<file path="config.mk">
export PLATFORM = ihp-sg13g2
export DESIGN_NAME = mem_port_arbiter
export DESIGN_NICKNAME = d
export VERILOG_FILES = /design/src/rtl/ctrl_pkg.sv /design/src/rtl/arb_starve_cnt.sv /design/src/rtl/mem_port_arbiter.sv
export SDC_FILE = /design/constraint.sdc
export NUM_CORES = 1
export LEC_CHECK = 0
export BUFFER_PORTS_ARGS = -buffer_cell sg13g2_buf_2
export CAP_MARGIN = 20
export CORE_AREA = 24 24 145 148
export CTS_CLUSTER_SIZE = 5
export DETAILED_ROUTE_END_ITERATION = 10
export DIE_AREA = 0 0 169 172
export GPL_ROUTABILITY_DRIVEN = 0
export PLACE_DENSITY_LB_ADDON = 0.1
export SKIP_LAST_GASP = 1
export SLEW_MARGIN = 20
export SYNTH_ARGS = -nofsm -noshare
export SYNTH_HDL_FRONTEND = slang
export SYNTH_HIERARCHICAL = 1
export SYNTH_SLANG_ARGS = --single-unit
</file>
<file path="constraint.sdc">
create_clock -name clk -period 2.4 [get_ports clk]
set_clock_uncertainty 0.2 [all_clocks]
set_input_delay 0.24 -clock clk [delete_from_list [all_inputs] [get_ports clk]]
set_output_delay 0.24 -clock clk [all_outputs]
set_load 0.02 [all_outputs]
</file>
<file path="src/rtl/ctrl_pkg.sv">
// Shared definitions for the memory port arbiter: FSM encoding and the
// RV32 func3 size codes that travel with each memory request.
package ctrl_pkg;

    typedef enum logic [1:0] {
        IDLE   = 2'd0,
        BUSY_I = 2'd1,
        BUSY_D = 2'd2,
        DROP_I = 2'd3
    } arb_state_t;

    localparam logic [2:0] SZ_B  = 3'b000;
    localparam logic [2:0] SZ_H  = 3'b001;
    localparam logic [2:0] SZ_W  = 3'b010;
    localparam logic [2:0] SZ_BU = 3'b100;
    localparam logic [2:0] SZ_HU = 3'b101;

    // Starvation limit range is 1..15, so four bits always hold it.
    localparam int STARVE_W = 4;

endpackage

</file>
<file path="src/rtl/arb_starve_cnt.sv">
// Saturating count of data grants made while a fetch was waiting.
// at_limit tells the arbiter to hand the next slot to fetch.
module arb_starve_cnt
    import ctrl_pkg::*;
#(
    parameter int LIMIT = 4
) (
    input  logic clk,
    input  logic rst,
    input  logic inc,
    input  logic clr,
    output logic at_limit
);

    localparam logic [STARVE_W-1:0] LIMIT_V = STARVE_W'(LIMIT);

    logic [STARVE_W-1:0] count;

    // Increment wins over clear; the count saturates at the limit.
    always_ff @(posedge clk) begin
        if (rst) begin
            count <= '0;
        end else if (inc) begin
            if (count != LIMIT_V)
                count <= count + STARVE_W'(1);
        end else if (clr) begin
            count <= '0;
        end
    end

    assign at_limit = (count == LIMIT_V);

endmodule

</file>
<file path="src/rtl/mem_port_arbiter.sv">
// Arbitrates one unified memory port between instruction fetch and data
// access. Data has priority, with a starvation guard for fetch; flushed
// fetches are completed on the memory side and their response dropped.
// Optional watchdog: define ARB_TIMEOUT_EN to abort transactions whose
// mem_ack does not arrive within TIMEOUT cycles (mem_err pulses).
module mem_port_arbiter
    import ctrl_pkg::*;
#(
    parameter int AWIDTH       = 32,
    parameter int DWIDTH       = 32,
    parameter int STARVE_LIMIT = 4,
    parameter int TIMEOUT      = 64
) (
    input  logic              clk,
    input  logic              rst,
    input  logic              i_req,
    input  logic [AWIDTH-1:0] i_addr,
    input  logic              i_flush,
    output logic              i_ack,
    output logic [DWIDTH-1:0] i_rdata,
    input  logic              d_req,
    input  logic              d_we,
    input  logic [2:0]        d_size,
    input  logic [AWIDTH-1:0] d_addr,
    input  logic [DWIDTH-1:0] d_wdata,
    output logic              d_ack,
    output logic [DWIDTH-1:0] d_rdata,
    output logic              stall_f,
    output logic              stall_m,
    output logic              mem_req,
    output logic              mem_we,
    output logic [2:0]        mem_size,
    output logic [AWIDTH-1:0] mem_addr,
    output logic [DWIDTH-1:0] mem_wdata,
    input  logic              mem_ack,
    input  logic [DWIDTH-1:0] mem_rdata,
    output logic              mem_err
);

    arb_state_t state, state_next;

    logic grant_d;
    logic grant_i;
    logic starve_inc;
    logic starve_clr;
    logic at_limit;
    logic timeout;
    logic done;

    arb_starve_cnt #(
        .LIMIT (STARVE_LIMIT)
    ) u_starve (
        .clk      (clk),
        .rst      (rst),
        .inc      (starve_inc),
        .clr      (starve_clr),
        .at_limit (at_limit)
    );

`ifdef ARB_TIMEOUT_EN
    localparam int WAIT_W = $clog2(TIMEOUT + 1);

    logic [WAIT_W-1:0] wait_cnt;

    // Count cycles spent waiting on the memory; restarts every transaction.
    always_ff @(posedge clk) begin
        if (rst || state == IDLE)
            wait_cnt <= '0;
        else
            wait_cnt <= wait_cnt + WAIT_W'(1);
    end

    assign timeout = (state != IDLE) && !mem_ack &&
                     (wait_cnt == WAIT_W'(TIMEOUT - 1));
`else
    // Without the watchdog a transaction waits for mem_ack forever; the
    // comparison keeps TIMEOUT referenced and always evaluates to 0.
    assign timeout = (TIMEOUT < 0);
`endif

    assign done = mem_ack || timeout;

    // State register.
    always_ff @(posedge clk) begin
        if (rst)
            state <= IDLE;
        else
            state <= state_next;
    end

    // Arbitration, completion, flush handling and starvation bookkeeping.
    always_comb begin
        state_next = state;
        grant_d    = 1'b0;
        grant_i    = 1'b0;
        starve_inc = 1'b0;
        starve_clr = 1'b0;
        d_ack      = 1'b0;
        i_ack      = 1'b0;
        case (state)
            IDLE: begin
                if (!i_req)
                    starve_clr = 1'b1;
                if (d_req && !(i_req && at_limit)) begin
                    grant_d    = 1'b1;
                    starve_inc = i_req;
                    state_next = BUSY_D;
                end else if (i_req && !i_flush) begin
                    grant_i    = 1'b1;
                    starve_clr = 1'b1;
                    state_next = BUSY_I;
                end
            end
            BUSY_D: begin
                if (done) begin
                    d_ack      = 1'b1;
                    state_next = IDLE;
                end
            end
            BUSY_I: begin
                if (done) begin
                    i_ack      = !i_flush;
                    state_next = IDLE;
                end else if (i_flush) begin
                    state_next = DROP_I;
                end
            end
            DROP_I: begin
                if (done)
                    state_next = IDLE;
            end
            default: state_next = IDLE;
        endcase
        if (rst) begin
            d_ack = 1'b0;
            i_ack = 1'b0;
        end
    end

    // Registered memory request: loaded on a grant, released on completion.
    always_ff @(posedge clk) begin
        if (rst) begin
            mem_req   <= 1'b0;
            mem_we    <= 1'b0;
            mem_size  <= 3'b000;
            mem_addr  <= '0;
            mem_wdata <= '0;
        end else if (grant_d) begin
            mem_req   <= 1'b1;
            mem_we    <= d_we;
            mem_size  <= d_size;
            mem_addr  <= d_addr;
            mem_wdata <= d_wdata;
        end else if (grant_i) begin
            mem_req   <= 1'b1;
            mem_we    <= 1'b0;
            mem_size  <= SZ_W;
            mem_addr  <= i_addr;
        end else if (state != IDLE && done) begin
            mem_req   <= 1'b0;
        end
    end

    assign d_rdata = timeout ? '0 : mem_rdata;
    assign i_rdata = timeout ? '0 : mem_rdata;
    assign mem_err = timeout && !rst;

    assign stall_m = d_req && !d_ack;
    assign stall_f = (i_req && !i_ack) || stall_m;

endmodule

</file>
==> results.md, run 1 <==
* I/O pins at 276
* Peak supply drop at 4.20 mV
* CP peak stage delay at 410 ps
* Pins over their fanout limit at 1
* Share of layout cells above drive strength 1 at 0.267
* Routed Antenna Nets at 0
* Port buffer count at 178
* FF-to-FF path depth at 9
* Slowest cell on crit path: dlygate4sd3_1
* Final wirelength at 19600 um
* Syn_area_per_cell at 15.5 um^2
* Distinct cell type count after synthesis at 27
* Worst EP arrival at 2100 ps
* Post-detailed-placement half-perimeter wirelength at 14600 um
* Leakage power total at 348 nW
* Clock Latency Late Sink at 340 ps
* Fin. Hold Viols at 0
* Most common cell after layout, fill and taps aside: buf_2
* Dpl cells at 634
* Achievable Freq at 479 MHz
* First-pass GRT wire length at 29200 um
* # DRC at 0
* Max-slew violation count at 0
* CTS HTree Levels at 4
* Mapped Area at 0.00683 mm^2
* Pwr Total at 3.16 mW
* Diode count at 0
* Max Cap Viol at 0
* FILL cells at 648
* Non-filler cells, final at 753
* TritonCTS Sinks at 75
* Worst Path Required at 2410 ps
* All-Layer GR Usage at 0.0913
* Drt via density at 5.23
* Synthesized instance count at 440
* Die W at 169 um
* Critical Path Fanout Max at 8
* Row Count at 32
* Max Root-Sink Buffers at 2
* Seq/Total Area, Yosys at 0.538
* Setup repair after global routing missed its margin: false
* CP endpoint kind: flip-flop
* Worst-margin pin slew at 419 ps
* Growth of design area from synthesis to finish at 53.9%
* Yosys Warn Count at 4
* Final #Nets at 888
* Initial core utilization at 0.467
* Die Area at 0.0291 mm^2
* Setup TNS at 0 ps
* Routed WL per cell at 26.0 um
* TritonCTS clock tree: done
* Post-CTS sizing at 0
* Placement Cell Area at 0.00851 mm^2
* Clk Tree Root Cell: buf_4
* Clock buffer count from CTS at 17
* Final Critical Period at 2090 ps
* Worst hold path class: in2reg
* Detailed Route Iter0 Violations at 220
* Register bit total from synthesis at 75
* Crit-path cells: or2_1 > nor2_1 > nand2b_1 > and3_1 > buf_2 > buf_1 > a22oi_1 > dlygate4sd3_1 > a21oi_1
* Startpoint types: flip-flop
* Power per cell area at 300 mW/mm^2
* Crit path kind: reg2reg
* Hold_ws at 12.0 ps
* Largest net degree at the start of global routing at 17
* Min-Delay Path Depth at 3
* Vias in the first global route at 4085
* Clk slew on worst S/H paths at 30 ps
* Core ar. at 0.0146 mm^2
* Initial antenna violation count at 0
* Slew HR at 0.833
* Status: finished with violations
* Failing checks: max-fanout violations
* First-pass DRT Iterations at 4
* Die height at 172 um
* Most frequent cells in the layout: buf_2, dlygate4sd3_1, dfrbpq_1, tiehi, nand2_1
* Final std cell area, no fill at 0.0105 mm^2
* Via count at 3938
* Global route overflow at 0
* Part of the cycle the worst path needs at 0.870
* Num tapcells at 0
* Final setup fails at 0
==> cell usage after synthesis (all sizes together) <==
cell | instances | area, um^2
nor4 | 1 | 10.9
buf | 96 | 749
a21o | 1 | 12.7
nor3 | 2 | 18.1
nand4 | 1 | 10.9
dfrbpq | 75 | 3670
nand3b | 10 | 127
inv | 16 | 87.1
nor2 | 5 | 43.5
nand2 | 73 | 530
nand3 | 3 | 27.2
tiehi | 2 | 14.5
a221oi | 11 | 160
or2 | 3 | 27.2
and3 | 2 | 25.4
o21ai | 38 | 345
tielo | 1 | 7.26
a21oi | 67 | 619
a22oi | 23 | 250
nand2b | 7 | 63.5
nor2b | 3 | 30.8
==> cell type report <==
| cell class | count | area [um^2] | share of cell area |
|---|---|---|---|
| Inverter | 16 | 87.1 | 0.00828 |
| Clock inverter | 5 | 27.2 | 0.00259 |
| Clock buffer | 17 | 392 | 0.0373 |
| Multi-Input combinational cell | 250 | 2300 | 0.219 |
| Sequential cell | 75 | 3670 | 0.349 |
| Tie cell | 76 | 552 | 0.0524 |
| Timing Repair Buffer | 314 | 3480 | 0.331 |
==> kinds of logic after synthesis <==
| logic type | Yosys count | synth area share |
|---|---|---|
| AOI/OAI and AO/OA | 140 | 0.203 |
| buffers and inverters | 112 | 0.122 |
| DFF | 75 | 0.538 |
| other | 3 | 0.00319 |
| and+or+nand+nor | 110 | 0.134 |
==> registers in the layout, summed over array words and instances, names as in the netlist <==
signal          cells
mem_addr           32
mem_size            3
mem_we              1
state               2
mem_req             1
mem_wdata          32
u_starve/count      4
==> stage by stage <==
step / util / setup WS [ps]
3_3_place_gp: 0.582 / 770
4_1_cts: 0.719 / 340
6_report: 0.719 / 311
5_1_grt: 0.719 / 172
3_5_place_dp: 0.582 / 728
2_1_floorplan: - / 871
==> where the power goes <==
| group | total, mW | internal, mW | switching [mW] |
|---|---|---|---|
| Clock | 0.848 | 0.509 | 0.339 |
| Combinational | 0.482 | 0.243 | 0.239 |
| Sequential | 1.82 | 1.80 | 0.0285 |
==> critical path: cells and delay by family, from the launching register on <==
| kind | cells | cell delay, ps |
|---|---|---|
| flip-flops | 1 | 230 |
| AO/OA/AOI/OAI | 2 | 180 |
| buffers and inverters | 3 | 740 |
| AND/OR/NAND/NOR | 4 | 620 |
==> final timing paths <==
| kind | startpoint | endpoint | slack (ps) |
|---|---|---|---|
| worst max-delay path | u_starve/count[0] | mem_addr[2] | 310 |
| worst min-delay path | rst | mem_wdata[15] | 10 |
| worst max register to register | u_starve/count[0] | mem_addr[2] | 310 |
| worst min register to register | mem_wdata[11] | mem_wdata[11] | 100 |
==> per-layer routing <==
| layer | vias up | GRT usage | wire, um |
|---|---|---|---|
| Metal5 | - | 0 | 0 |
| Metal4 | 0 | 0.00158 | 411 |
| Metal3 | 88 | 0.138 | 8350 |
| Metal2 | 1799 | 0.238 | 10800 |
| Metal1 | 2051 | - | - |
==> repair_timing <==
action / in CTS / in global routing
setup buffers: 0 / 0
hold buffers: 97 / 0
endpoints found under the setup margin: 0 / 0
endpoints found under the hold margin: 71 / 0
No activity file was read; power rests on OpenSTA's default activity.
==> run 2, diff against run 1 <==
GPL_TIMING_DRIVEN = 0   (was default)
==> run 2 against run 1 <==
  * The run still ends with max-fanout violations unresolved
  * First-iteration DRC count up 10%
  * Combinational power increased by 26%
  * Non-clock buffer count is 149 higher
  * Routed wire length is 29% higher
  * Utilization grew 8.4 points
  * Hold slack gained 8.9 ps
  * Final cell count is 20% higher
  * Sequential share of layout area is 3.7 points lower
  * Flip-flop and latch count stayed put
  * Largest cell class is now non-clock buffers
==> results.md, run 2 (synthesized netlist as in run 1, its figures left out) <==
* Non-filler cells, final at 902
* Die Area at 0.0291 mm^2
* CTS HTree Levels at 4
* Worst hold path class: in2reg
* Startpoint types: flip-flop
* Port buffer count at 242
* Crit path kind: reg2reg
* CP endpoint kind: flip-flop
* I/O pins at 276
* Via count at 4594
* Slew HR at 0.847
* Initial antenna violation count at 0
* Pre-CTS setup slack at 488 ps
* First-pass DRT Iterations at 5
* Multi-input gate area at 0.00230 mm^2
* # DRC at 0
* Clk slew on worst S/H paths at 30 ps
* Vias in the first global route at 4718
* Setup repair after global routing missed its margin: false
* Num tapcells at 0
* Dpl cells at 785
* TritonCTS Sinks at 75
* Most frequent cells in the layout: buf_2, buf_1, dlygate4sd3_1
* Post-CTS sizing at 0
* Fin. Hold Viols at 0
* Initial core utilization at 0.467
* Setup TNS at 0 ps
* Placement Cell Area at 0.00978 mm^2
* Diode count at 0
* Routed WL per cell at 27.9 um
* Power per cell area at 278 mW/mm^2
* Regs by FF count: mem_addr (32), mem_wdata (32), u_starve/count (4)
* Critical Path Fanout Max at 8
* Drt via density at 5.09
* FILL cells at 600
* Worst Path Required at 2400 ps
* Peak supply drop at 11.1 mV
* Final Critical Period at 2110 ps
* Final std cell area, no fill at 0.0117 mm^2
* Row Count at 32
* Routed Antenna Nets at 0
* Final #Nets at 1037
* Clk Tree Root Cell: buf_4
* Final wirelength at 25200 um
* First-pass GRT wire length at 36700 um
* Status: finished with violations
* Sequential cell area at 0.00367 mm^2
* Share of layout cells above drive strength 1 at 0.304
* Max Root-Sink Buffers at 2
* Max Cap Viol at 0
* Worst-margin pin slew at 383 ps
* Leakage power total at 282 nW
* Pins over their fanout limit at 1
* All-Layer GR Usage at 0.116
* Die W at 169 um
* Clock Latency Late Sink at 330 ps
* TritonCTS clock tree: done
* Clock buffer count from CTS at 17
* Post-detailed-placement half-perimeter wirelength at 18600 um
* Largest net degree at the start of global routing at 17
* Max-slew violation count at 0
* Most common cell after layout, fill and taps aside: buf_2
* Achievable Freq at 474 MHz
* Part of the cycle the worst path needs at 0.878
* Final setup fails at 0
* Final setup margin at 292 ps
* Core ar. at 0.0146 mm^2
* Worst EP arrival at 2110 ps
* Die height at 172 um
* Detailed Route Iter0 Violations at 242
* Growth of design area from synthesis to finish at 71.9%
* Pwr Total at 3.27 mW
* Failing checks: max-fanout violations
* Global route overflow at 0
run 2: repair_timing:
item,in CTS,in global routing
hold buffers,94,1
setup endpoints to repair,0,0
hold endpoints to repair,74,1
setup buffers,0,0
run 2: critical path, stage by stage, from the launching register on:
cell	delay [ps]
dfrbpq_1	230
or2_1	140
nor2_1	90
nand2b_1	110
and3_1	130
buf_2	130
buf_2	120
buf_1	190
a22oi_1	120
dlygate4sd3_1	430
a21oi_1	100
run 2: metrics by stage:
step | util | hold slack (ps)
floorplan | - | 81.9
global placement | 0.653 | 85.2
detailed placement | 0.668 | 87.2
CTS | 0.802 | 0.892
global route | 0.803 | 8.52
finish | 0.803 | 21.0
run 2: worst paths after layout:
kind                startpoint       endpoint  slack, ps  cells past startpoint
min                 i_addr[23]   mem_addr[23]         20                      4
max          u_starve/count[0]   mem_addr[14]        290                     10
max reg2reg  u_starve/count[0]   mem_addr[14]        290                     10
min reg2reg      mem_wdata[12]  mem_wdata[12]         90                      2
run 2: area by class of cell:
class,instances,share of cell area
timing repair buffer,367,0.338
sequential,75,0.313
multi-input combinational,250,0.196
buffer,96,0.0638
tie,76,0.0470
clock buffer,17,0.0334
inverter,16,0.00741
clock inverter,5,0.00232
run 2: where the power goes:
group,total [mW],internal [mW],switching [mW]
Sequential,1.83,1.80,0.0289
Combinational,0.609,0.297,0.312
Clock,0.836,0.508,0.328
Total,3.27,2.60,0.669
run 2: layer usage:
metal | GRT usage | wire [um] | vias up
Metal1 | - | - | 2342
Metal2 | 0.310 | 13700 | 2119
Metal3 | 0.170 | 10600 | 133
Metal4 | 0.000950 | 908 | 0
Metal5 | 0 | 0 | -
==> run 3, diff against run 2 <==
PLACE_DENSITY = 0.93   (was default)
PLACE_DENSITY_LB_ADDON = default   (was 0.1)
==> run 3 against run 2 <==
  * The run still ends with max-fanout violations unresolved
  * Die area unchanged
  * Final area decreased by 0.14%
  * Utilization decreased by 0.11 points
  * Global-route usage increased by 0.79 points
  * Sequential power about the same
  * Critical endpoint is now stall_f
  * Highest routed layer is now Metal5
==> results.md, run 3 (synthesized netlist as in run 1, its figures left out) <==
* Status: finished with violations
* Failing checks: max-fanout violations
* Crit-path cells: dlygate4sd3_1 > buf_2 > buf_1 > buf_1 > nand2b_1 > nor4_1 > nand2b_1 > a21o_1 > buf_2
* First-pass GRT wire length at 38800 um
* Clk slew on worst S/H paths at 30 ps
* Post-detailed-placement half-perimeter wirelength at 19300 um
* Slew HR at 0.831
* Detailed Route Iter0 Violations at 432
* Hold EP: mem_addr[30]
* Metal4 wire len at 1490 um
* Initial core utilization at 0.467
* Power per cell area at 281 mW/mm^2
* Most frequent cells in the layout: buf_2, buf_1, dlygate4sd3_1
* Most common cell after layout, fill and taps aside: buf_2
* Clk Tree Root Cell: buf_4
* Die W at 169 um
* Final #Nets at 1036
* Metal2 WL at 15200 um
* Worst r2r src: u_starve/count[0]
* Worst flop-to-flop path endpoint: mem_addr[26]
* Diode count at 0
* Port buffer count at 242
* TritonCTS Sinks at 75
* Routed WL per cell at 30.2 um
* Leakage power total at 296 nW
* Max Root-Sink Buffers at 2
* Max-slew violation count at 0
* Final Critical Period at 2130 ps
* Internal reg-to-reg setup slack at 310 ps
* Die height at 172 um
* Worst EP arrival at 1690 ps
* Final wirelength at 27200 um
* # DRC at 0
* Vias in the first global route at 4866
* Final setup fails at 0
* Slowest cell on crit path: dlygate4sd3_1
* I/O pins at 276
* Setup TNS at 0 ps
* Peak supply drop at 5.57 mV
* Worst Path Required at 1960 ps
* Hold wc startpoint: i_addr[30]
* Initial antenna violation count at 0
* Via count at 4870
* Max Cap Viol at 0
* CP endpoint kind: output pin
* Growth of design area from synthesis to finish at 71.7%
* Die Area at 0.0291 mm^2
* Worst-margin pin slew at 423 ps
* Clock Latency Late Sink at 330 ps
* Drt via density at 5.41
* Startpoint types: input pin
* FILL cells at 543
* Finished Core Util at 0.802
* Setup repair after global routing missed its margin: false
* Global route overflow at 0
* Hold_ws at 14.7 ps
* Pwr Total at 3.29 mW
* Row Count at 32
* Crit path kind: in2out
* Core ar. at 0.0146 mm^2
* Critical Path Fanout Max at 8
* Metal3 wire len at 10600 um
* Min-Delay Path Depth at 4
* All-Layer GR Usage at 0.124
* Routed Antenna Nets at 0
* Achievable Freq at 470 MHz
* Regs by FF count: mem_addr (32), mem_wdata (32), u_starve/count (4)
* Clock buffer count from CTS at 17
* TritonCTS clock tree: done
* Num tapcells at 0
* Pins over their fanout limit at 1
* Largest net degree at the start of global routing at 17
* FF-to-FF path depth at 10
* First-pass DRT Iterations at 5
* Post-CTS sizing at 0
* Worst hold path class: in2reg
* Part of the cycle the worst path needs at 0.887
* CP peak stage delay at 370 ps
* CTS HTree Levels at 4
* Share of layout cells above drive strength 1 at 0.304
* Fin. Hold Viols at 0
[run 3: cell types whose count changed in the layout (fill, tap and decap cells not counted), sizes merged]
| cell | previous run | this run |
|---|---|---|
| dlygate4sd3 | 95 | 94 |
[run 3: critical path, delay by kind of cell]
family                 cells  cell delay (ps)
AO/OA/AOI/OAI              1              120
buffers and inverters      5              860
AND/OR/NAND/NOR            3              460
[run 3: worst max path at each step]
| stage | startpoint | endpoint | slack [ps] |
|---|---|---|---|
| after global placement | state[0] | u_starve/count[2] | 670 |
| after detailed placement | i_req | mem_addr[25] | 460 |
| after CTS | rst | stall_f | 280 |
| after global routing | rst | stall_f | 150 |
| after floorplan | rst | stall_f | 870 |
| final | rst | stall_f | 270 |
[run 3: layer usage]
metal / vias to the layer above / part of all wire / global-route usage
Metal4: 2 / 0.055 / 0.00855
Metal5: - / 0.00011 / 0
Metal1: 2343 / - / -
Metal3: 226 / 0.39 / 0.170
Metal2: 2299 / 0.56 / 0.339
[run 3: repair_timing]
item                                    4_1_cts  5_1_grt
setup buffers                                 0        0
hold buffers                                 94        0
endpoints found under the hold margin        74        0
endpoints found under the setup margin        0        0
[run 3: stage by stage]
step                      area [um^2]  std cells  worst slack (ps)
final                           11700        901               271
after CTS                       11700        900               284
after floorplan                  7360        513               871
after global placement           9560        755               668
after detailed placement         9770        784               461
after global routing            11700        901               145
[run 3: area by class of cell]
cell class              count  area [um^2]  share of cell area
multi-input cells         250         2300               0.196
inverters                  16         87.1             0.00742
clock inverters             5         27.2             0.00232
tie cells                  76          552              0.0470
repair buffers            366         3950               0.337
flip-flops and latches     75         3670               0.313
clock buffers              17          392              0.0334
plain buffers              96          749              0.0639
[run 3: power breakdown]
group          total [mW]  internal, mW  switching (mW)
combinational       0.618         0.296           0.322
clock               0.847         0.508           0.339
sequential           1.83          1.80          0.0318
